This design was run with a modified .lib file in place of the original IHP SG13G2 PDK's. Gate delays, capacitances and power were changed (see the excerpt below), so these are not the results of the original IHP SG13G2. The PDK's .lef, .gds and wire RC files are unchanged.

File: config.mk
export PLATFORM = ihp-sg13g2
export DESIGN_NAME = sd_block_arbiter
export DESIGN_NICKNAME = d
export VERILOG_FILES = /design/src/rtl/sd_pkg.sv /design/src/rtl/rr_arb2.sv /design/src/rtl/sd_block_arbiter.sv
export SDC_FILE = /design/constraint.sdc
export NUM_CORES = 1
export LEC_CHECK = 0
export BUFFER_PORTS_ARGS = -buffer_cell sg13g2_buf_2
export CORE_MARGIN = 22
export CORE_UTILIZATION = 56
export CTS_CLUSTER_DIAMETER = 30
export DETAILED_ROUTE_END_ITERATION = 16
export LIB_FILES = /design/modified/sg13g2_stdcell_typ_1p20V_25C.lib
export PLACE_DENSITY_LB_ADDON = 0.05
export RECOVER_POWER = 100
export SETUP_SLACK_MARGIN = 0.5
export SKIP_CTS_REPAIR_TIMING = 1
export SYNTH_ARGS = -nofsm -noshare
export SYNTH_HDL_FRONTEND = slang
export SYNTH_HIERARCHICAL = 1
export SYNTH_SLANG_ARGS = --single-unit
File: constraint.sdc
create_clock -name clk -period 2.82 [get_ports clk]
set_input_delay 0.141 -clock clk [delete_from_list [all_inputs] [get_ports clk]]
set_output_delay 0.141 -clock clk [all_outputs]
set_load 0.02 [all_outputs]
File: src/rtl/sd_pkg.sv
// Shared definitions for the SD block-read arbiter: FSM encoding, block-size constants
// and the saturating byte-count helper.
package sd_pkg;

    localparam int unsigned SD_BLOCK_SIZE       = 512;
    localparam int unsigned BLOCK_BYTES_DEFAULT = SD_BLOCK_SIZE;
    localparam int unsigned BYTE_CNT_W          = 10;
    localparam int unsigned BYTE_CNT_MAX        = (1 << BYTE_CNT_W) - 1;

    typedef enum logic [1:0] {
        ST_IDLE  = 2'd0,
        ST_ISSUE = 2'd1,
        ST_BUSY  = 2'd2,
        ST_DONE  = 2'd3
    } sd_state_e;

    // Byte counter sticks at its maximum instead of wrapping.
    function automatic logic [BYTE_CNT_W-1:0] sat_inc(input logic [BYTE_CNT_W-1:0] v);
        return (v == BYTE_CNT_W'(BYTE_CNT_MAX)) ? v : v + BYTE_CNT_W'(1);
    endfunction

endpackage

File: src/rtl/rr_arb2.sv
// Two-way round-robin pick: the pointer breaks ties, and a lone requester always wins.
module rr_arb2 (
    input  logic [1:0] req,
    input  logic       pointer,
    output logic [1:0] grant_c
);

    always_comb begin
        grant_c = 2'b00;
        case (req)
            2'b01:   grant_c = 2'b01;
            2'b10:   grant_c = 2'b10;
            2'b11:   grant_c = pointer ? 2'b10 : 2'b01;
            default: grant_c = 2'b00;
        endcase
    end

endmodule

File: src/rtl/sd_block_arbiter.sv
// Shares one SD controller between two block-read requesters: round-robin grant,
// command issue, byte forwarding, and done/err reporting per transaction.
module sd_block_arbiter
    import sd_pkg::*;
#(
    parameter int unsigned TIMEOUT     = 1024,
    parameter int unsigned BLOCK_BYTES = BLOCK_BYTES_DEFAULT
) (
    input  logic        clk,
    input  logic        rst_n,
    input  logic [1:0]  req,
    input  logic [31:0] req_addr0,
    input  logic [31:0] req_addr1,
    output logic [1:0]  gnt,
    output logic [1:0]  rd_valid,
    output logic [7:0]  rd_data,
    output logic [1:0]  done,
    output logic [1:0]  err,
    output logic        SDctrl_start,
    output logic [31:0] SDctrl_address,
    input  logic        SDctrl_available,
    input  logic        SDctrl_valid,
    input  logic [7:0]  SDctrl_data
);

    localparam int unsigned TMO_W = (TIMEOUT > 1) ? $clog2(TIMEOUT) : 1;

    sd_state_e              state, state_d;
    logic [1:0]             gnt_d, rd_valid_d, done_d, err_d;
    logic [1:0]             arb_grant_c;
    logic [7:0]             rd_data_d;
    logic                   start_d;
    logic [31:0]            addr_d;
    logic [BYTE_CNT_W-1:0]  byte_cnt, byte_cnt_d, byte_cnt_n;
    logic [TMO_W-1:0]       tmo_cnt, tmo_cnt_d;
    logic                   ptr, ptr_d;
    logic                   cnt_err;

    rr_arb2 u_rr_arb2 (
        .req     (req),
        .pointer (ptr),
        .grant_c (arb_grant_c)
    );

    // State and registered outputs.
    always_ff @(posedge clk or negedge rst_n) begin
        if (!rst_n) begin
            state          <= ST_IDLE;
            gnt            <= 2'b00;
            rd_valid       <= 2'b00;
            rd_data        <= 8'h00;
            done           <= 2'b00;
            err            <= 2'b00;
            SDctrl_start   <= 1'b0;
            SDctrl_address <= 32'h0;
            byte_cnt       <= '0;
            tmo_cnt        <= '0;
            ptr            <= 1'b0;
        end else begin
            state          <= state_d;
            gnt            <= gnt_d;
            rd_valid       <= rd_valid_d;
            rd_data        <= rd_data_d;
            done           <= done_d;
            err            <= err_d;
            SDctrl_start   <= start_d;
            SDctrl_address <= addr_d;
            byte_cnt       <= byte_cnt_d;
            tmo_cnt        <= tmo_cnt_d;
            ptr            <= ptr_d;
        end
    end

    // Next-state and next-output logic; done/err are launched on entry to DONE so they
    // line up with the DONE cycle while gnt is still asserted.
    always_comb begin
        state_d    = state;
        gnt_d      = gnt;
        rd_valid_d = 2'b00;
        rd_data_d  = rd_data;
        done_d     = 2'b00;
        err_d      = 2'b00;
        start_d    = SDctrl_start;
        addr_d     = SDctrl_address;
        byte_cnt_d = byte_cnt;
        byte_cnt_n = byte_cnt;
        tmo_cnt_d  = tmo_cnt;
        ptr_d      = ptr;
        cnt_err    = 1'b0;

        case (state)
            ST_IDLE: begin
                if (SDctrl_available && (req != 2'b00)) begin
                    gnt_d      = arb_grant_c;
                    addr_d     = arb_grant_c[1] ? req_addr1 : req_addr0;
                    start_d    = 1'b1;
                    byte_cnt_d = '0;
                    tmo_cnt_d  = '0;
                    state_d    = ST_ISSUE;
                end
            end

            ST_ISSUE: begin
                if (!SDctrl_available) begin
                    start_d = 1'b0;
                    state_d = ST_BUSY;
                end else if (tmo_cnt == TMO_W'(TIMEOUT - 1)) begin
                    start_d = 1'b0;
                    done_d  = gnt;
                    err_d   = gnt;
                    state_d = ST_DONE;
                end else begin
                    tmo_cnt_d = tmo_cnt + TMO_W'(1);
                end
            end

            ST_BUSY: begin
                if (SDctrl_valid) begin
                    rd_valid_d = gnt;
                    rd_data_d  = SDctrl_data;
                    byte_cnt_n = sat_inc(byte_cnt);
                end
                byte_cnt_d = byte_cnt_n;
                // A byte arriving with the rising available edge is already in byte_cnt_n.
                if (SDctrl_available) begin
                    cnt_err = (byte_cnt_n != BYTE_CNT_W'(BLOCK_BYTES));
                    done_d  = gnt;
                    err_d   = gnt & {2{cnt_err}};
                    state_d = ST_DONE;
                end
            end

            ST_DONE: begin
                gnt_d   = 2'b00;
                ptr_d   = gnt[0];
                state_d = ST_IDLE;
            end

            default: state_d = ST_IDLE;
        endcase
    end

endmodule

File: ihp-sg13g2_excerpts/config.mk
# Excerpt of ihp-sg13g2/config.mk
# The design's config.mk overrides what is set with ?=.
export DONT_USE_CELLS += \
sg13g2_lgcp_1 \
sg13g2_sighold \
sg13g2_slgcp_1 \
sg13g2_dfrbp_2
export CORE_MARGIN ?= 17.5
export PLACE_DENSITY ?= 0.65
export MIN_ROUTING_LAYER    ?= Metal2
export MAX_ROUTING_LAYER    ?= Metal5
File: ihp-sg13g2_excerpts/tech.lef
# Excerpt of ihp-sg13g2/lef/sg13g2_tech.lef
LAYER Metal2
  TYPE ROUTING ;
  DIRECTION VERTICAL ;
  PITCH 0.48 ;
  WIDTH 0.20 ;
END Metal2
LAYER Metal3
  TYPE ROUTING ;
  DIRECTION HORIZONTAL ;
  PITCH 0.42 ;
  WIDTH 0.20 ;
END Metal3
LAYER Metal4
  TYPE ROUTING ;
  DIRECTION VERTICAL ;
  PITCH 0.48 ;
  WIDTH 0.20 ;
END Metal4
LAYER Metal5
  TYPE ROUTING ;
  DIRECTION HORIZONTAL ;
  PITCH 0.42 ;
  WIDTH 0.20 ;
END Metal5
# Excerpt of ihp-sg13g2/lef/sg13g2_stdcell.lef
SITE CoreSite
  CLASS CORE ;
  SIZE 0.48 BY 3.78 ;
END CoreSite
File: ihp-sg13g2_excerpts/setRC.tcl
# Excerpt of ihp-sg13g2/setRC.tcl
# Resistance in kohm and capacitance in pF, per um of wire. Final timing uses extracted values instead.
set_layer_rc -layer Metal2 -resistance 2.53519E-03 -capacitance 1.69121E-04
set_layer_rc -layer Metal3 -resistance 1.54329E-03 -capacitance 1.82832E-04
set_layer_rc -layer Metal4 -resistance 6.31424E-04 -capacitance 1.66454E-04
set_layer_rc -layer Metal5 -resistance 6.84051E-04 -capacitance 8.57431E-05
set_wire_rc -signal -resistance 2.07259E-03 -capacitance 1.73072E-04
set_wire_rc -clock -resistance 2.48603E-03 -capacitance 1.44812E-04
File: ihp-sg13g2_excerpts/modified/cells.lib
/* Modified .lib (not the original IHP SG13G2 values) */
/* Excerpt of the modified library that the flow read. It holds, for a selection of cell families,
   the type with the most instances after synthesis (run 1). Some cells of the worst setup path
   after synthesis (run 1) are included. Some of that path's arcs have their delay table, with only
   the index points near the path's slews and loads. Of an arc's conditions, only those that set its
   delay on the path are kept. The other tables are samples, cut to their first index points. Other
   cells, attributes and tables are omitted. */
/* /design/modified/sg13g2_stdcell_typ_1p20V_25C.lib (modified) */
library (sg13g2_stdcell_typ_1p20V_25C) {
  delay_model : table_lookup;
  capacitive_load_unit (1,pf);
  leakage_power_unit : "1pW";
  time_unit : "1ns";
  voltage_unit : "1V";
  input_threshold_pct_fall : 50;
  input_threshold_pct_rise : 50;
  nom_voltage : 1.2;
  output_threshold_pct_fall : 50;
  output_threshold_pct_rise : 50;
  slew_lower_threshold_pct_fall : 20;
  slew_lower_threshold_pct_rise : 20;
  slew_upper_threshold_pct_fall : 80;
  slew_upper_threshold_pct_rise : 80;
  power_lut_template (POWER_7x7ds1) {
    variable_1 : input_transition_time;
    variable_2 : total_output_net_capacitance;
  }
  lu_table_template (TIMING_DELAY_7x7ds1) {
    variable_1 : input_net_transition;
    variable_2 : total_output_net_capacitance;
  }
  power_lut_template (passive_POWER_7x1ds1) {
    variable_1 : input_transition_time;
  }
  cell (sg13g2_a21o_1) {
    area : 12.7008;
    pin (X) {
      direction : "output";
      function : "((A1*A2)+B1)";
      timing () {
        related_pin : "A2";
        timing_sense : positive_unate;
        timing_type : combinational;
        when : "!B1";
        cell_rise (TIMING_DELAY_7x7ds1) {
          index_1 ("0.174, 0.3294");
          index_2 ("0.001, 0.0234, 0.039");
          values ( \
            "0.12511, 0.188564, 0.227262", \
            "0.157318, 0.222504, 0.261197" \
          );
        }
      }
    }
    pin (A1) {
      direction : "input";
      capacitance : 0.00288063;
      rise_capacitance : 0.00287258;
      fall_capacitance : 0.0028887;
    }
    pin (A2) {
      direction : "input";
      capacitance : 0.00297578;
      rise_capacitance : 0.00302247;
      fall_capacitance : 0.00292908;
    }
    pin (B1) {
      direction : "input";
      capacitance : 0.00278953;
      rise_capacitance : 0.00285772;
      fall_capacitance : 0.00272135;
    }
  }
  cell (sg13g2_a21oi_1) {
    area : 9.072;
    cell_leakage_power : 135.083;
    pin (Y) {
      direction : "output";
      function : "!((A1*A2)+B1)";
      internal_power () {
        related_pin : "B1";
        rise_power (POWER_7x7ds1) {
          index_1 ("0.0186, 0.0966");
          index_2 ("0.001, 0.0234, 0.039");
          values ( \
            "0.00165358, 0.00198351, 0.00195307", \
            "0.00160976, 0.00180001, 0.00183542" \
          );
        }
      }
    }
    pin (A1) {
      direction : "input";
      capacitance : 0.00319476;
      rise_capacitance : 0.00316508;
      fall_capacitance : 0.00322444;
    }
    pin (A2) {
      direction : "input";
      capacitance : 0.00323246;
      rise_capacitance : 0.00328157;
      fall_capacitance : 0.00318335;
    }
    pin (B1) {
      direction : "input";
      capacitance : 0.00305099;
      rise_capacitance : 0.00312573;
      fall_capacitance : 0.00297626;
    }
  }
  cell (sg13g2_and2_1) {
    area : 9.072;
    cell_leakage_power : 163.756;
    pin (X) {
      direction : "output";
      function : "(A*B)";
      timing () {
        related_pin : "A";
        timing_sense : positive_unate;
        timing_type : combinational;
        cell_rise (TIMING_DELAY_7x7ds1) {
          index_1 ("0.0186, 0.0966, 0.174");
          index_2 ("0.001, 0.0234, 0.039");
          values ( \
            "0.0616567, 0.125626, 0.16627", \
            "0.0915931, 0.156468, 0.197041", \
            "0.111238, 0.176881, 0.217665" \
          );
        }
      }
    }
    pin (A) {
      direction : "input";
      capacitance : 0.0020849;
      rise_capacitance : 0.00208638;
      fall_capacitance : 0.00208341;
    }
    pin (B) {
      direction : "input";
      capacitance : 0.00207962;
      rise_capacitance : 0.00212339;
      fall_capacitance : 0.00203585;
    }
  }
  cell (sg13g2_buf_2) {
    area : 9.072;
    cell_leakage_power : 210.592;
    pin (X) {
      direction : "output";
      function : "A";
    }
    pin (A) {
      direction : "input";
      capacitance : 0.00254068;
      rise_capacitance : 0.00258311;
      fall_capacitance : 0.00249825;
    }
  }
  cell (sg13g2_buf_8) {
    area : 23.5872;
    pin (X) {
      direction : "output";
      function : "A";
      timing () {
        related_pin : "A";
        timing_sense : positive_unate;
        timing_type : combinational;
        cell_rise (TIMING_DELAY_7x7ds1) {
          index_1 ("0.0186, 0.0966");
          index_2 ("0.001, 0.1872");
          values ( \
            "0.0877165, 0.202076", \
            "0.147075, 0.263281" \
          );
        }
      }
    }
    pin (A) {
      direction : "input";
      capacitance : 0.00830881;
      rise_capacitance : 0.00844758;
      fall_capacitance : 0.00817004;
    }
  }
  cell (sg13g2_dfrbpq_1) {
    area : 48.9888;
    cell_leakage_power : 719.828;
    pin (Q) {
      direction : "output";
      function : "IQ";
      timing () {
        related_pin : "CLK";
        timing_sense : non_unate;
        timing_type : rising_edge;
        cell_rise (TIMING_DELAY_7x7ds1) {
          index_1 ("0.0186, 0.0966, 0.174");
          index_2 ("0.001, 0.0234, 0.039");
          values ( \
            "0.218837, 0.310178, 0.370821", \
            "0.271436, 0.363583, 0.424388", \
            "0.307373, 0.39935, 0.460139" \
          );
        }
      }
    }
    pin (CLK) {
      direction : "input";
      capacitance : 0.00213265;
      rise_capacitance : 0.0022864;
      fall_capacitance : 0.00195328;
      internal_power () {
        rise_power (passive_POWER_7x1ds1) {
          index_1 ("0.0186, 0.0966");
          values ( \
            "0.010384, 0.0100209" \
          );
        }
      }
    }
    pin (D) {
      direction : "input";
      capacitance : 0.00109311;
      rise_capacitance : 0.00108534;
      fall_capacitance : 0.00110088;
    }
    pin (RESET_B) {
      direction : "input";
      capacitance : 0.00391673;
      rise_capacitance : 0.00392437;
      fall_capacitance : 0.00391035;
    }
    ff (IQ,IQN) {
      clear : "RESET_B'";
      clocked_on : "CLK";
      next_state : "D";
    }
  }
  cell (sg13g2_inv_1) {
    area : 5.4432;
    cell_leakage_power : 74.3438;
    pin (Y) {
      direction : "output";
      function : "!(A)";
      timing () {
        related_pin : "A";
        timing_sense : negative_unate;
        timing_type : combinational;
        cell_rise (TIMING_DELAY_7x7ds1) {
          index_1 ("0.0186, 0.0966, 0.174");
          index_2 ("0.001, 0.0234, 0.039");
          values ( \
            "0.0269398, 0.111215, 0.167859", \
            "0.0521818, 0.166866, 0.225768", \
            "0.0647917, 0.210949, 0.27672" \
          );
        }
      }
    }
    pin (A) {
      direction : "input";
      capacitance : 0.00215059;
      rise_capacitance : 0.0021894;
      fall_capacitance : 0.00211178;
    }
  }
  cell (sg13g2_mux2_1) {
    area : 18.144;
    cell_leakage_power : 537.019;
    pin (X) {
      direction : "output";
      function : "(!S*A0)+(S*A1)";
      timing () {
        related_pin : "A0";
        timing_sense : positive_unate;
        timing_type : combinational;
        cell_rise (TIMING_DELAY_7x7ds1) {
          index_1 ("0.0186, 0.0966, 0.174");
          index_2 ("0.001, 0.0234, 0.039");
          values ( \
            "0.0692086, 0.131073, 0.169959", \
            "0.100319, 0.162475, 0.201445", \
            "0.121489, 0.184428, 0.223523" \
          );
        }
      }
    }
    pin (A0) {
      direction : "input";
      capacitance : 0.00211322;
      rise_capacitance : 0.00214549;
      fall_capacitance : 0.00208094;
    }
    pin (A1) {
      direction : "input";
      capacitance : 0.0021923;
      rise_capacitance : 0.00222444;
      fall_capacitance : 0.00216016;
    }
    pin (S) {
      direction : "input";
      capacitance : 0.00383824;
      rise_capacitance : 0.00387341;
      fall_capacitance : 0.00380306;
    }
  }
  cell (sg13g2_nand2_1) {
    area : 7.2576;
    cell_leakage_power : 133.243;
    pin (Y) {
      direction : "output";
      function : "!(A*B)";
    }
    pin (A) {
      direction : "input";
      capacitance : 0.00314566;
      rise_capacitance : 0.00319113;
      fall_capacitance : 0.0031002;
    }
    pin (B) {
      direction : "input";
      capacitance : 0.00324615;
      rise_capacitance : 0.00337467;
      fall_capacitance : 0.00311762;
    }
  }
  cell (sg13g2_nand4_1) {
    area : 10.8864;
    pin (Y) {
      direction : "output";
      function : "!(A*B*C*D)";
      timing () {
        related_pin : "B";
        timing_sense : negative_unate;
        timing_type : combinational;
        cell_fall (TIMING_DELAY_7x7ds1) {
          index_1 ("0.0966, 0.174");
          index_2 ("0.001, 0.0234");
          values ( \
            "0.107786, 0.31216", \
            "0.128245, 0.34587" \
          );
        }
      }
    }
    pin (A) {
      direction : "input";
      capacitance : 0.00312942;
      rise_capacitance : 0.00316369;
      fall_capacitance : 0.00309514;
    }
    pin (B) {
      direction : "input";
      capacitance : 0.00328127;
      rise_capacitance : 0.00338661;
      fall_capacitance : 0.00317592;
    }
    pin (C) {
      direction : "input";
      capacitance : 0.00330169;
      rise_capacitance : 0.00342088;
      fall_capacitance : 0.00318249;
    }
    pin (D) {
      direction : "input";
      capacitance : 0.00326928;
      rise_capacitance : 0.00340218;
      fall_capacitance : 0.00313639;
    }
  }
  cell (sg13g2_nor2_1) {
    area : 7.2576;
    cell_leakage_power : 155.896;
    pin (Y) {
      direction : "output";
      function : "!(A+B)";
      internal_power () {
        related_pin : "B";
        rise_power (POWER_7x7ds1) {
          index_1 ("0.0186, 0.0966");
          index_2 ("0.001, 0.0234");
          values ( \
            "0.00186792, 0.00221729", \
            "0.00179816, 0.00200548" \
          );
        }
      }
    }
    pin (A) {
      direction : "input";
      capacitance : 0.00328393;
      rise_capacitance : 0.00325315;
      fall_capacitance : 0.00331471;
    }
    pin (B) {
      direction : "input";
      capacitance : 0.00315258;
      rise_capacitance : 0.00323219;
      fall_capacitance : 0.00307297;
    }
  }
  cell (sg13g2_nor4_2) {
    area : 21.7728;
    pin (Y) {
      direction : "output";
      function : "!(A+B+C+D)";
      timing () {
        related_pin : "B";
        timing_sense : negative_unate;
        timing_type : combinational;
        cell_rise (TIMING_DELAY_7x7ds1) {
          index_1 ("0.174, 0.3294");
          index_2 ("0.001, 0.0468");
          values ( \
            "0.174975, 0.506388", \
            "0.201821, 0.5539" \
          );
        }
      }
    }
    pin (A) {
      direction : "input";
      capacitance : 0.00621959;
      rise_capacitance : 0.00614774;
      fall_capacitance : 0.00629143;
    }
    pin (B) {
      direction : "input";
      capacitance : 0.00617453;
      rise_capacitance : 0.00615579;
      fall_capacitance : 0.00619326;
    }
    pin (C) {
      direction : "input";
      capacitance : 0.00612582;
      rise_capacitance : 0.00615616;
      fall_capacitance : 0.00609549;
    }
    pin (D) {
      direction : "input";
      capacitance : 0.00597669;
      rise_capacitance : 0.00617617;
      fall_capacitance : 0.0057772;
    }
  }
  cell (sg13g2_o21ai_1) {
    area : 9.072;
    cell_leakage_power : 288.739;
    pin (Y) {
      direction : "output";
      function : "!((A1+A2)*B1)";
      timing () {
        related_pin : "B1";
        timing_sense : negative_unate;
        timing_type : combinational;
        when : "(!A1 * A2)";
        cell_rise (TIMING_DELAY_7x7ds1) {
          index_1 ("0.0186, 0.0966");
          index_2 ("0.001, 0.0234, 0.039");
          values ( \
            "0.0364337, 0.14437, 0.21705", \
            "0.0694889, 0.204686, 0.278947" \
          );
        }
      }
    }
    pin (A1) {
      direction : "input";
      capacitance : 0.00320297;
      rise_capacitance : 0.00329097;
      fall_capacitance : 0.00311497;
    }
    pin (A2) {
      direction : "input";
      capacitance : 0.00317357;
      rise_capacitance : 0.00335116;
      fall_capacitance : 0.00299598;
    }
    pin (B1) {
      direction : "input";
      capacitance : 0.00304915;
      rise_capacitance : 0.00313464;
      fall_capacitance : 0.00296366;
    }
  }
  cell (sg13g2_or3_1) {
    area : 12.7008;
    cell_leakage_power : 163.377;
    pin (X) {
      direction : "output";
      function : "(A+B+C)";
      timing () {
        related_pin : "A";
        timing_sense : positive_unate;
        timing_type : combinational;
        cell_rise (TIMING_DELAY_7x7ds1) {
          index_1 ("0.0186, 0.0966, 0.174");
          index_2 ("0.001, 0.0234, 0.039");
          values ( \
            "0.0626197, 0.128231, 0.17063", \
            "0.102279, 0.168273, 0.210633", \
            "0.129242, 0.196295, 0.238618" \
          );
        }
      }
    }
    pin (A) {
      direction : "input";
      capacitance : 0.00241263;
      rise_capacitance : 0.00242247;
      fall_capacitance : 0.0024028;
    }
    pin (B) {
      direction : "input";
      capacitance : 0.0023507;
      rise_capacitance : 0.00238487;
      fall_capacitance : 0.00231652;
    }
    pin (C) {
      direction : "input";
      capacitance : 0.00223486;
      rise_capacitance : 0.00232443;
      fall_capacitance : 0.00214531;
    }
  }
  cell (sg13g2_xor2_1) {
    area : 14.5152;
    cell_leakage_power : 293.859;
    pin (X) {
      direction : "output";
      function : "(A^B)";
      timing () {
        related_pin : "A";
        timing_sense : non_unate;
        timing_type : combinational;
        cell_rise (TIMING_DELAY_7x7ds1) {
          index_1 ("0.0186, 0.0966");
          index_2 ("0.001, 0.0234, 0.039");
          values ( \
            "0.0845657, 0.27456, 0.404688", \
            "0.125769, 0.322224, 0.452775" \
          );
        }
      }
    }
    pin (A) {
      direction : "input";
      capacitance : 0.00471112;
      rise_capacitance : 0.00476719;
      fall_capacitance : 0.00465504;
    }
    pin (B) {
      direction : "input";
      capacitance : 0.0042112;
      rise_capacitance : 0.00427775;
      fall_capacitance : 0.00414465;
    }
  }
}
The following results are with the modified .lib, not the original.
## After elaboration in Yosys (flattened, before gate mapping)

Index checks and enable logic that the tools add are counted.

| cells by class | value |
|---|---|
| add/subtract/negate cells | 2 |
| equal/unequal tests | 14 |
| mux-type cells | 30 |
| bitwise operators | 1 |
| reduce and logical (&&, ||, !) cells | 13 |

Operators with widths:

| kind | number |
|---|---|
| $mux 10 | 6 |
| $pmux 10 s2 | 2 |
| $mux 32 | 1 |
| $mux 2 | 12 |
| $add 10x1->10 const B | 2 |
| $eq 10x10->1 const B | 2 |
| $pmux 2 s2 | 3 |
| $ne 10x10->1 const B | 1 |
| $eq 2x2->1 const B | 4 |
| $ne 2x2->1 const B | 4 |
| $pmux 2 s4 | 1 |
| $reduce_and 2->1 | 4 |
| $reduce_bool 2->1 | 4 |
| $pmux 2 s3 | 1 |
| $reduce_and 3->1 | 2 |
| $eq 2x1->1 const B | 2 |
| $reduce_and 4->1 | 1 |
| $mux 1 | 3 |
| $ne 3x3->1 const B | 1 |
| $and 2x2->2 | 1 |
| $logic_not 2->1 | 1 |
| $pmux 1 s2 | 1 |
| $logic_and 1x1->1 | 1 |

| word-level totals | value |
|---|---|
| bits in registers | 72 |
| bits of input ports | 78 |
| output and inout bits | 49 |

## Depth between registers and ports, before layout

Gate-level depths: netlist (run 1).

| logic depth | value |
|---|---|
| word-level depth | 8 |
| mapped depth | 7 |
| depth with buffers taken out | 6 |

## Cells and area by module

Netlist (run 1), hierarchy kept.

By module, submodules not included:

| module | times used | cells an instance | area each (um^2) | sequential area each (um^2) |
|---|---|---|---|---|
| sd_block_arbiter | 1 | 377 | 6341.3 | 3527.2 |
| rr_arb2 | 1 | 4 | 32.7 | 0.0 |

## Worst setup path before layout (run 1)

OpenSTA, ideal clock, no wires.

| timing path | value |
|---|---|
| kind | register to register |
| start | reg tmo_cnt[0] |
| end | reg tmo_cnt[1] |
| library setup time | 0.187 ns |
| data arrival time | 1.250 ns |
| data required time | 2.633 ns |
| path slack | 1.383 ns |
| stages on the path, launching flop included | 7 |
| buffers on the path | 1 |
| clock period less this slack | 1.437 ns |
| cells stage by stage | dfrbpq_1 nand4_1 nor4_2 a21o_1 buf_8 o21ai_1 o21ai_1 |

| on the way | value |
|---|---|
| cells in the longest elaborated chain, start to end | 4 |
| elaborated cells on any way between the ends | 7 |
| classes of those cells | add/sub: 1; eq/ne: 2; mux: 3; reduce/logical: 1 |

Ends and longest elaborated chain:

| element | line | source |
|---|---|---|
| from (decl) | sd_block_arbiter.sv:35 | `logic [TMO_W-1:0] tmo_cnt, tmo_cnt_d;` |
| from (signal assigned) | sd_block_arbiter.sv:69 | `tmo_cnt <= tmo_cnt_d;` |
| $add 10x1->10 | sd_block_arbiter.sv:113 | `tmo_cnt_d = tmo_cnt + TMO_W'(1);` |
| $mux 10 | sd_block_arbiter.sv:107 | `end else if (tmo_cnt == TMO_W'(TIMEOUT - 1)) begin` |
| $mux 10 | sd_block_arbiter.sv:104 | `if (!SDctrl_available) begin` |
| $pmux 10 s2 | sd_block_arbiter.sv:91 | `case (state)` |

Parallel ways exist; a longest one is shown, timed or not. The select of a mux whose other input is x is not followed.
A chain may end at the register's enable or synchronous reset.

## Final worst setup path (run 1)

| timing path | value |
|---|---|
| start | in SDctrl_available |
| end | reg SDctrl_address[28] |

| on the way | value |
|---|---|
| cells in the longest elaborated chain, start to end | 2 |

Ends and longest elaborated chain:

| element | line | source |
|---|---|---|
| from (decl) | sd_block_arbiter.sv:21 | `input logic SDctrl_available,` |
| $logic_and 1x1->1 | sd_block_arbiter.sv:93 | `if (SDctrl_available && (req != 2'b00)) begin` |
| $reduce_and 2->1 (no source line) | - |  |
| to (signal assigned) | sd_block_arbiter.sv:67 | `SDctrl_address <= addr_d;` |
| to (decl) | sd_block_arbiter.sv:20 | `output logic [31:0] SDctrl_address,` |

No other way between the ends.

## Cells and area after synthesis (run 1), for the excerpt's cell types

Cells by type:

| library cell | number | area (um^2) |
|---|---|---|
| a21oi_1 | 79 | 716.7 |
| dfrbpq_1 | 72 | 3527.2 |
| nor2_1 | 51 | 370.1 |
| and2_1 | 40 | 362.9 |
| o21ai_1 | 26 | 235.9 |
| nand2_1 | 16 | 116.1 |
| inv_1 | 12 | 65.3 |
| mux2_1 | 11 | 199.6 |
| nand4_1 | 9 | 98.0 |
| buf_2 | 9 | 81.6 |
| a21o_1 | 2 | 25.4 |
| or3_1 | 2 | 25.4 |
| buf_8 | 1 | 23.6 |
| nor4_2 | 1 | 21.8 |
| xor2_1 | 1 | 14.5 |
| other types (15) | 49 | 489.8 |
| total | 381 | 6373.9 |

## Worst setup path after synthesis (run 1), arc by arc

OpenSTA, ideal clock, no wires.

| launch | value |
|---|---|
| kind | register to register |
| clock arrival at the launching flip-flop | 0.0000 ns |

Arcs:

| library cell | timing arc | edge in and out | slew at the input (ns) | fanout | load capacitance (pF) | arc delay (ns) | arrival at the output (ns) |
|---|---|---|---|---|---|---|---|
| dfrbpq_1 | CLK -> Q | rise -> rise | 0.0000 | 7 | 0.0238 | 0.2989 | 0.2989 |
| nand4_1 | B -> Y | rise -> fall | 0.1465 | 4 | 0.0157 | 0.2610 | 0.5599 |
| nor4_2 | B -> Y | fall -> rise | 0.2354 | 4 | 0.0121 | 0.2677 | 0.8276 |
| a21o_1 | A2 -> X | rise -> rise | 0.2069 | 1 | 0.0084 | 0.1532 | 0.9808 |
| buf_8 | A -> X | rise -> rise | 0.0463 | 8 | 0.0251 | 0.1237 | 1.1044 |
| o21ai_1 | A1 -> Y | rise -> fall | 0.0428 | 1 | 0.0030 | 0.0879 | 1.1923 |
| o21ai_1 | B1 -> Y | fall -> rise | 0.0671 | 1 | 0.0011 | 0.0575 | 1.2498 |

| end of the path | value |
|---|---|
| data arrival time | 1.2498 ns |
| data required time | 2.6328 ns |
| path slack | 1.3830 ns |

The following results are with the modified .lib, not the original.
==> run metrics, run 1 <==
status finished with violations; failing checks fanout limit; # rows 28; 1st-pass router iterations 4; IO Port Bufs 126; # fillers 418; Starting DRT DRC Count 276; Netlist Area Pre-Place 6370 µm²; Clock Tree Buf Depth 2; Final WS setup 0.403 ns; Tcrit/Tclk final 85.7%; Critical Path Sink Type flop; via count 3846; DRC 0; chip width 151 µm; hold path depth 4; Reg2Reg Launch Point ptr$_DFFE_PN0P_; total routed wirelength 17500 µm; Max H-tree Level 4; Final Non-Filler Cells 630; HPWL after detailed placement 11100 µm; Register-to-Register Path Depth 8; Yosys reg bits 72; core area 11300 µm²; pins over their slew limit 0; Ys Warns 4; Sequential Area 3530 µm²; full die area 22700 µm²; initial antenna violation count 0; Synth cell types 30; area leader, netlist dfrbpq_1; I/O pin cnt 127; Min-Delay Path Class in2reg; share of post-route cells with drive strength above 1 14.8%; top post-synthesis cells by area dfrbpq_1 (55%), a21oi_1 (11%), nor2_1 (5.8%), and2_1 (5.7%), o21ai_1 (3.7%); worst hold slack 0.0291 ns; DR vias/cell 6.10; Post-Place Cells 529; Skew-Pair Late Insertion Delay 0.55 ns; top_reg_cell synth dfrbpq_1; CTS tree built; DP Worst Slack 0.910 ns; Root Buffer buf_4; R2R setup slack 0.61 ns; synthesis-to-layout area growth 44.6%; Setup violations, final 0; Pwr Density 357 nW/µm²; Final ANT Viol Nets 0; gate count of the mapped netlist 381; slew margin rel. 80.9%; register area share after synthesis 55.3%; VDD IR-drop max 4.24 mV; starting density of the core 56.5%; list of most frequent post-synthesis cells a21oi_1 (79), dfrbpq_1 (72), nor2_1 (51); Min Clock Period, post-route 2.42 ns; Sum Neg Setup Slack 0 ns; total CTS buffers 17; CP startpoint kind primary input; overall power 3290 µW; clock slew at reported path FFs 0.06 ns; Die Ht 151 µm; crit path max fanout 8; clock skew 0.00938 ns; Worst Tran Pin Value 0.478 ns; largest net degree at the start of global routing 17; crit path kind in2reg; leakage 0.310 µW; hold path start req[1]; first-pass GRT wire length 21300 µm; WP data required 3.19 ns; Taps Inserted 0; RSZ-0062 raised after global routing false; WL/cell 27.8 µm; Peak Freq 414 MHz; Hold Path End tmo_cnt[9]$_DFFE_PN0P_; Mapped Nets 459; Worst EP arrival 2.79 ns; Post-Syn Area per Cell 16.7 µm²; max-fanout violation count 1; Yosys top cell area share 55.3%; GRT Resource Usage Total 8.45%; Fin. Hold Viols 0; max-cap violations 0; Overflow after GRT 0; most numerous cell in the Yosys netlist a21oi_1; Net count, final 702; gpl congestion 0.595; reg2reg end SDctrl_address[17]$_DFFE_PN0P_; area of the multi-input gates 2590 µm²; vias in the first global route 3349; Antenna Cells 0; Clock Sinks 72
metal layers:
layer | track usage [%] | up-vias | routed length (µm)
Metal5 | 0 | - | 0
Metal4 | 0 | 0 | 846
Metal3 | 13.5 | 136 | 7040
Metal2 | 21.3 | 1839 | 9630
Metal1 | - | 1871 | -
area by class of cell:
class                           instances  area share, %
Timing Repair Buffer                  242           28.0
Inverter                               12          0.709
Multi-Input combinational cell        279           28.1
Clock buffer                           25           4.88
Sequential cell                        72           38.3
state kept, by name (all words and copies together) (netlist names):
name / flops
SDctrl_address: 32
byte_cnt: 10
state: 2
gnt: 2
err: 2
ptr: 1
SDctrl_start: 1
done: 2
tmo_cnt: 10
rd_valid: 2
rd_data: 8
metrics by stage:
step           util, %  instance area [µm²]
6_report          81.7                 9220
5_1_grt           81.7                 9220
4_1_cts           71.7                 8090
3_5_place_dp      67.7                 7640
3_3_place_gp      67.7                 7640
2_1_floorplan        -                 6370
layout by cell type, fill, tap and decap left out, types with 12 or more instances in the layout:
master / n
buf_1: 99
a21oi_1: 79
dlygate4sd3_1: 76
buf_2: 75
dfrbpq_1: 72
nor2_1: 51
and2_1: 40
o21ai_1: 26
nand2_1: 16
buf_8: 16
inv_1: 12
critical path, cell delays in order:
cell           delay [ns]
dlygate4sd3_1        0.55
buf_1                0.26
o21ai_1              0.30
nor3_1               0.44
buf_1                0.37
buf_1                0.22
buf_1                0.30
nor2_1               0.13
a21oi_1              0.08
kinds of logic (layout without fill, tap and decap cells):
logic type                count (synthesis)  count (layout)  share of synthesized area (%)
and+or+nand+nor                         157             157                           21.7
AOI/OAI and AO/OA                       110             110                           15.9
xor gates and xnor gates                  1               1                          0.228
buffers and inverters                    30             279                           3.70
DFF                                      72              72                           55.3
muxes                                    11              11                           3.13
how the worst max path moves through the flow:
stage,depth (start not counted),startpoint,end
finish,9,SDctrl_available,SDctrl_address[28]$_DFFE_PN0P_
global route,9,SDctrl_available,SDctrl_address[28]$_DFFE_PN0P_
CTS,9,ptr$_DFFE_PN0P_,SDctrl_address[2]$_DFFE_PN0P_
detailed placement,8,SDctrl_available,SDctrl_address[28]$_DFFE_PN0P_
global placement,8,SDctrl_available,SDctrl_address[23]$_DFFE_PN0P_
floorplan,6,tmo_cnt[0]$_DFFE_PN0P_,tmo_cnt[1]$_DFFE_PN0P_
power by group:
group / switching (µW) / internal, µW
Combinational: 601 / 277
Clock: 247 / 262
Sequential: 166 / 1730
(Power assumes the default switching activity.)
==> run 2, diff against run 1 <==
--- a/config.mk
+++ b/config.mk
@@ -5,9 +5,11 @@
 export SDC_FILE = /design/constraint.sdc
 export NUM_CORES = 1
 export LEC_CHECK = 0
+export ABC_AREA = 1
 export BUFFER_PORTS_ARGS = -buffer_cell sg13g2_buf_2
 export CORE_MARGIN = 22
-export CORE_UTILIZATION = 56
+export CORE_UTILIZATION = 57
+export CTS_BUF_LIST = sg13g2_buf_8
 export CTS_CLUSTER_DIAMETER = 30
 export DETAILED_ROUTE_END_ITERATION = 16
 export LIB_FILES = /design/modified/sg13g2_stdcell_typ_1p20V_25C.lib
The following results are with the modified .lib, not the original.
==> run 2 against run 1 <==
Net effect:
- the run still ends with fanout limit unresolved
- sequential power is essentially flat
- clock power fell by 2%
- highest routed layer unchanged
- synthesized area rose by 2.1%
- critical path depth is 1 higher
- design area shrank 10%
- critical path type is now reg2reg
- combinational power down 0.8%
- via count is 11% lower
- non-clock buffer count decreased by 73
- largest power group unchanged
- synthesized cell count rose by 11%
- critical endpoint is now tmo_cnt[2]$_DFFE_PN0P_
- sequential share of layout area grew 4.4 points
- die area is 0.23% higher
- utilization down 8.4 points
==> run metrics, run 2 <==
status finished with violations; failing checks fanout limit; Worst EP arrival 2.36 ns (-0.43 ns); Root Buffer buf_8; GRT Resource Usage Total 8.47% (+0.022 points); Register-to-Register Path Depth 10 (+2); Critical Path Sink Type flop; Taps Inserted 0 (unchanged); DR vias/cell 5.66 (-7.3%); first-pass GRT wire length 21300 µm (-0.23%); max-fanout violation count 1 (unchanged); Yosys reg bits 72 (unchanged); # rows 28 (unchanged); Fin. Hold Viols 0 (unchanged); Net count, final 676 (-3.7%); Die Ht 151 µm (+0.11%); top_reg_cell synth dfrbpq_1; gate count of the mapped netlist 423 (+11%); Min Clock Period, post-route 2.15 ns (-0.268 ns); Worst path max stage delay 0.37 ns (-0.18 ns); via count 3419 (-11%); total CTS buffers 17 (unchanged); WL/cell 23.9 µm (-14%); clock skew 0.00484 ns (-0.00455 ns); most used cell along the critical path nand2_1; I/O pin cnt 127 (unchanged); clock slew at reported path FFs 0.05 ns (about the same); crit-path cells nand2_1 > nor2b_1 > nand4_1 > nor3_1 > nand3_1 > inv_1 > a21oi_1 > buf_1 > nand2_1 > nand2_1; full die area 22800 µm² (+0.23%); core area 11300 µm² (unchanged); Tcrit/Tclk final 76.2% (-9.5 points); synthesis-to-layout area growth 27.1%; CTS tree built; DP Worst Slack 0.942 ns (+0.0319 ns); Peak Freq 465 MHz (+12%); Skew-Pair Late Insertion Delay 0.38 ns (-0.17 ns); IO Port Bufs 126 (unchanged); largest net degree at the start of global routing 17 (unchanged); RSZ-0062 raised after global routing false; register area share after synthesis 54.2% (-1.1 points); Largest Register SDctrl_address; Max H-tree Level 4 (unchanged); Slowest cell on crit path nor3_1; chip width 151 µm (+0.11%); Final WS setup 0.670 ns (+0.268 ns); Synth cell types 24 (-20%); most numerous cell in the Yosys netlist a21oi_1; top flop regs SDctrl_address x32, byte_cnt x10, tmo_cnt x10; area leader, netlist dfrbpq_1; Final ANT Viol Nets 0 (unchanged); Sum Neg Setup Slack 0 ns (unchanged); CP startpoint kind flop; Ys Warns 4 (unchanged); Starting DRT DRC Count 230 (-17%); initial antenna violation count 0 (unchanged); DRC 0 (unchanged); post-route Metal2 wirelength 7970 µm (-17%); max reg flops 32 (unchanged); share of post-route cells with drive strength above 1 16.2% (+1.5 points); total routed wirelength 14400 µm (-18%); slew margin rel. 85.0% (+4.0 points); HPWL after detailed placement 11600 µm (+4.4%); list of most frequent post-synthesis cells a21oi_1 (81), dfrbpq_1 (72), nor2_1 (68); most frequent cells in the layout a21oi_1 (83), buf_1 (83), buf_2 (76); pins over their slew limit 0 (unchanged); Setup violations, final 0 (unchanged); Metal4 WL 361 µm (-57%); WP data required 3.03 ns (-0.16 ns); leakage 0.352 µW (+14%); hold path depth 3 (-1); VDD IR-drop max 6.90 mV (+63%); Clock Sinks 72 (unchanged); vias in the first global route 3391 (+1.3%); Clock Tree Buf Depth 2 (unchanged); Antenna Cells 0 (unchanged); starting density of the core 57.7% (+1.2 points); Mapped Nets 501 (+9.2%); gpl congestion 0.562 (-5.4%); Pwr Density 392 nW/µm² (+9.8%); Min-Delay Path Class in2reg; Metal3 WL 6090 µm (-13%); Worst Tran Pin Value 0.377 ns (-0.101 ns); Overflow after GRT 0 (unchanged); Netlist Area Pre-Place 6510 µm² (+2.1%); crit path max fanout 6 (-2); crit path kind reg2reg; top post-synthesis cells by area dfrbpq_1 (54%), a21oi_1 (11%), nor2_1 (7.6%), nand2_1 (6.6%), and2_1 (4.7%); Yosys top cell area share 54.2% (-1.1 points); 1st-pass router iterations 4 (unchanged); max-cap violations 0 (unchanged); Post-Syn Area per Cell 15.4 µm² (-8.0%)
## run 2: metrics by stage
| stage | instance area, µm² | std cells | power, µW | hold slack [ns] | utilization, % |
|---|---|---|---|---|---|
| 2_1_floorplan | 6510 | 423 | 2430 | 0.276 | - |
| 3_3_place_gp | 7790 | 569 | 2770 | 0.374 | 69.1 |
| 3_5_place_dp | 7790 | 569 | 2810 | 0.378 | 69.1 |
| 4_1_cts | 8240 | 594 | 3300 | -0.0189 | 73.0 |
| 5_1_grt | 8270 | 604 | 3420 | 0.00114 | 73.3 |
| 6_report | 8270 | 604 | 3240 | 0.00688 | 73.3 |
## run 2: per-layer routing
| metal | vias to the layer above | GRT usage, % | share of wire (%) |
|---|---|---|---|
| Metal2 | 1541 | 21.9 | 55 |
| Metal1 | 1802 | - | - |
| Metal5 | - | 0 | 0 |
| Metal4 | 0 | 0.0834 | 2.5 |
| Metal3 | 76 | 13.0 | 42 |
## run 2: logic make-up (layout without fill, tap and decap cells)
group | after synthesis | after routing | share of synthesized area, %
simple gates | 192 | 192 | 23.7
compound gates | 103 | 103 | 14.8
flops | 72 | 72 | 54.2
buf+inv | 45 | 226 | 4.40
mux | 8 | 8 | 2.23
xor+xnor | 3 | 3 | 0.669
## run 2: worst max-delay path: cells and delay by family, from the launching register on
family	cells	cell delay, ns
simple gates	7	1.24
compound gates	1	0.11
buf+inv	2	0.34
flops	1	0.30
## run 2: report_power, final
group | switching, µW | total, µW | internal [µW]
clock | 246 | 499 | 254
combinational | 627 | 871 | 244
sequential | 124 | 1870 | 1750
## run 2: worst paths after layout
check	start	endpoint	slack (ns)
max	tmo_cnt[0]$_DFFE_PN0P_	tmo_cnt[2]$_DFFE_PN0P_	0.67
max reg2reg	tmo_cnt[0]$_DFFE_PN0P_	tmo_cnt[2]$_DFFE_PN0P_	0.67
min	req_addr0[14]	SDctrl_address[14]$_DFFE_PN0P_	0.007
min reg2reg	rd_data[4]$_DFFE_PN0P_	rd_data[4]$_DFFE_PN0P_	0.40
max in group asynchronous	rst_n	err[1]$_DFF_PN0_	1.53
min in group asynchronous	rst_n	SDctrl_address[14]$_DFFE_PN0P_	0.19
## run 2: final cells by class
| cell class | count | area [µm²] |
|---|---|---|
| inverters | 32 | 183 |
| multi-input cells | 306 | 2660 |
| repair buffers | 169 | 1460 |
| fillers | 573 | 3010 |
| flip-flops and latches | 72 | 3530 |
| clock buffers | 17 | 401 |
| clock inverters | 8 | 43.5 |
==> run 3, diff against run 2 <==
--- a/config.mk
+++ b/config.mk
@@ -5,10 +5,10 @@
 export SDC_FILE = /design/constraint.sdc
 export NUM_CORES = 1
 export LEC_CHECK = 0
-export ABC_AREA = 1
+export ABC_AREA = 0
 export BUFFER_PORTS_ARGS = -buffer_cell sg13g2_buf_2
 export CORE_MARGIN = 22
-export CORE_UTILIZATION = 57
+export CORE_UTILIZATION = 53
 export CTS_BUF_LIST = sg13g2_buf_8
 export CTS_CLUSTER_DIAMETER = 30
 export DETAILED_ROUTE_END_ITERATION = 16
==> constraint.sdc (replaced) <==
create_clock -name clk -period 2.2 [get_ports clk]
set_input_delay 0.11 -clock clk [delete_from_list [all_inputs] [get_ports clk]]
set_output_delay 0.11 -clock clk [all_outputs]
set_load 0.02 [all_outputs]
The following results are with the modified .lib, not the original.
==> run 3 against run 2 <==
Net effect:
- the flow finishes with violations (hold timing, fanout limit)
- setup slack worse by 0.29 ns
- global-route usage decreased by 0.58 points
- design area increased by 4.9%
- via count shrank 2.0%
- cell count decreased by 0.83%
- critical path type unchanged
- register-to-register slack got worse by 0.29 ns
- hold slack worse by 0.023 ns
- wire length increased by 0.87%
- clock skew hardly changed
- non-clock buffer count is 42 higher
==> run metrics, run 3 (synthesis results as in run 1) <==
post-route Metal2 wirelength 7740 µm (-2.9%); overall power 4060 µW (+25%); reg2reg end SDctrl_start$_DFFE_PN0P_; Net Sw Power 1190 µW (+20%); full die area 23600 µm² (+3.8%); gpl congestion 0.573 (+1.9%); Post-Place Cells 528 (-7.2%); WP data required 2.41 ns (-0.62 ns); DRC 0 (unchanged); most frequent cells in the layout buf_1 (92), a21oi_1 (79), buf_2 (79); synthesis-to-layout area growth 36.1%; max-fanout violation count 1 (unchanged); status finished with violations; starting density of the core 55.0% (-2.7 points); CP startpoint kind flop; critical path's top delay family simple AND/OR/NAND/NOR gates; crit path max fanout 6 (unchanged); Hold Path End SDctrl_address[5]$_DFFE_PN0P_; top flop regs SDctrl_address x32, byte_cnt x10, tmo_cnt x10; Setup violations, final 0 (unchanged); Worst path max stage delay 0.35 ns (-0.02 ns); Tcrit/Tclk final 82.7% (+6.5 points); Sum Neg Setup Slack 0 ns (unchanged); Peak Freq 550 MHz (+18%); Final ANT Viol Nets 0 (unchanged); Worst EP arrival 2.03 ns (-0.33 ns); crit-path cells nand4_1 > buf_1 > nor4_1 > nor2_1 > o21ai_1 > nand2b_1; Root Buffer buf_8; Switching Fraction 29.3% (-1.4 points); CTS tree built; IO Port Bufs 126 (unchanged); crit path kind reg2reg; Largest Register SDctrl_address; Min-Delay Path Class in2reg; Overflow after GRT 0 (unchanged); max reg flops 32 (unchanged); clock slew at reported path FFs 0.05 ns (about the same); vias in the first global route 3317 (-2.2%); Min Clock Period, post-route 1.82 ns (-0.330 ns); most common cell after layout, fill and taps aside buf_1; total internal power 2870 µW (+28%); # rows 28 (unchanged); Register-to-Register Path Depth 6 (-4); Skew-Pair Late Insertion Delay 0.37 ns (about the same); DR vias/cell 5.59 (-1.2%); Taps Inserted 0 (unchanged); largest net degree at the start of global routing 17 (unchanged); WL/cell 24.3 µm (+1.7%); Critical Path Sink Type flop; I/O pin cnt 127 (unchanged); core area 11600 µm² (+2.7%); R2R setup slack 0.38 ns (-0.29 ns); Metal3 WL 6550 µm (+7.4%); Clock Power Share 15.8% (+0.4 points); 1st-pass router iterations 4 (unchanged); failing checks hold timing, fanout limit; slew margin rel. 84.8% (-0.18 points); design area 8680 µm² (+4.9%); GRT Resource Usage Total 7.89% (-0.58 points); Metal4 WL 267 µm (-26%); DP Area 7640 µm² (-2.0%); Starting DRT DRC Count 182 (-21%); Pwr Density 468 nW/µm² (+19%); initial antenna violation count 0 (unchanged); HPWL after detailed placement 11000 µm (-5.0%); share of post-route cells with drive strength above 1 16.5% (+0.30 points); Sequential Power Share 59.5% (+1.8 points); Slowest cell on crit path dfrbpq_1; Max H-tree Level 4 (unchanged); clock skew 0.00485 ns (+0.0000177 ns); combinational share of power 24.7% (-2.2 points); Net count, final 671 (-0.74%); chip width 154 µm (+1.9%); Clock Sinks 72 (unchanged); Reg2Reg Launch Point tmo_cnt[1]$_DFFE_PN0P_; Antenna Cells 0 (unchanged); total routed wirelength 14600 µm (+0.87%); max-cap violations 0 (unchanged); Worst Tran Pin Value 0.382 ns (+0.00447 ns); hold path start req_addr0[5]; total CTS buffers 17 (unchanged); worst hold slack -0.0165 ns (-0.0234 ns); Clock Tree Buf Depth 2 (unchanged); Fin. Hold Viols 2 (+2); via count 3350 (-2.0%); Final Non-Filler Cells 599 (-0.83%); VDD IR-drop max 5.35 mV (-22%); Die Ht 154 µm (+1.9%); CP bufs+invs 1 (-1); RSZ-0062 raised after global routing true; first-pass GRT wire length 21000 µm (-1.3%); pins over their slew limit 0 (unchanged); leakage 0.366 µW (+3.8%); hold path depth 3 (unchanged)
run 3: per-stage QoR:
step | util [%] | worst slack (ns)
final | 74.9 | 0.380
after global routing | 74.9 | 0.237
after CTS | 69.8 | 0.363
after detailed placement | 65.9 | 0.392
after global placement | 65.9 | 0.519
after floorplan | - | 0.763
run 3: final cells by class:
type	instances	area, µm²
sequential	72	3530
fill	536	2910
multi-input combinational	279	2600
timing repair buffer	211	2040
clock buffer	17	401
inverter	12	65.3
clock inverter	8	43.5
run 3: worst min-delay path: cells and delay by family:
family | cells | cell delay (ns)
AOI/OAI and AO/OA | 2 | 0.12
buffers and inverters | 1 | 0.09
run 3: worst max path at each step:
stage,startpoint,end,slack (ns),cells past startpoint
2_1_floorplan,tmo_cnt[0]$_DFFE_PN0P_,tmo_cnt[1]$_DFFE_PN0P_,0.76,6
3_3_place_gp,state[0]$_DFFE_PN0P_,SDctrl_address[19]$_DFFE_PN0P_,0.52,6
3_5_place_dp,state[0]$_DFFE_PN0P_,SDctrl_address[3]$_DFFE_PN0P_,0.39,6
4_1_cts,state[0]$_DFFE_PN0P_,SDctrl_address[3]$_DFFE_PN0P_,0.36,6
5_1_grt,tmo_cnt[1]$_DFFE_PN0P_,SDctrl_start$_DFFE_PN0P_,0.24,6
6_report,tmo_cnt[1]$_DFFE_PN0P_,SDctrl_start$_DFFE_PN0P_,0.38,6
run 3: power groups by stage:
| stage | Clock [µW] | Sequential, µW | Combinational [µW] |
|---|---|---|---|
| floorplan | 0 | 2620 | 415 |
| global placement | 0 | 2430 | 1000 |
| detailed placement | 0 | 2440 | 1030 |
| CTS | 656 | 2420 | 1030 |
| global route | 709 | 2450 | 1120 |
| finish | 642 | 2420 | 1000 |
run 3: layer usage:
layer	GRT usage (%)	vias up	part of all wire, %
Metal1	-	1797	-
Metal5	0	-	0
Metal3	12.7	54	45
Metal2	19.6	1499	53
Metal4	0	0	1.8
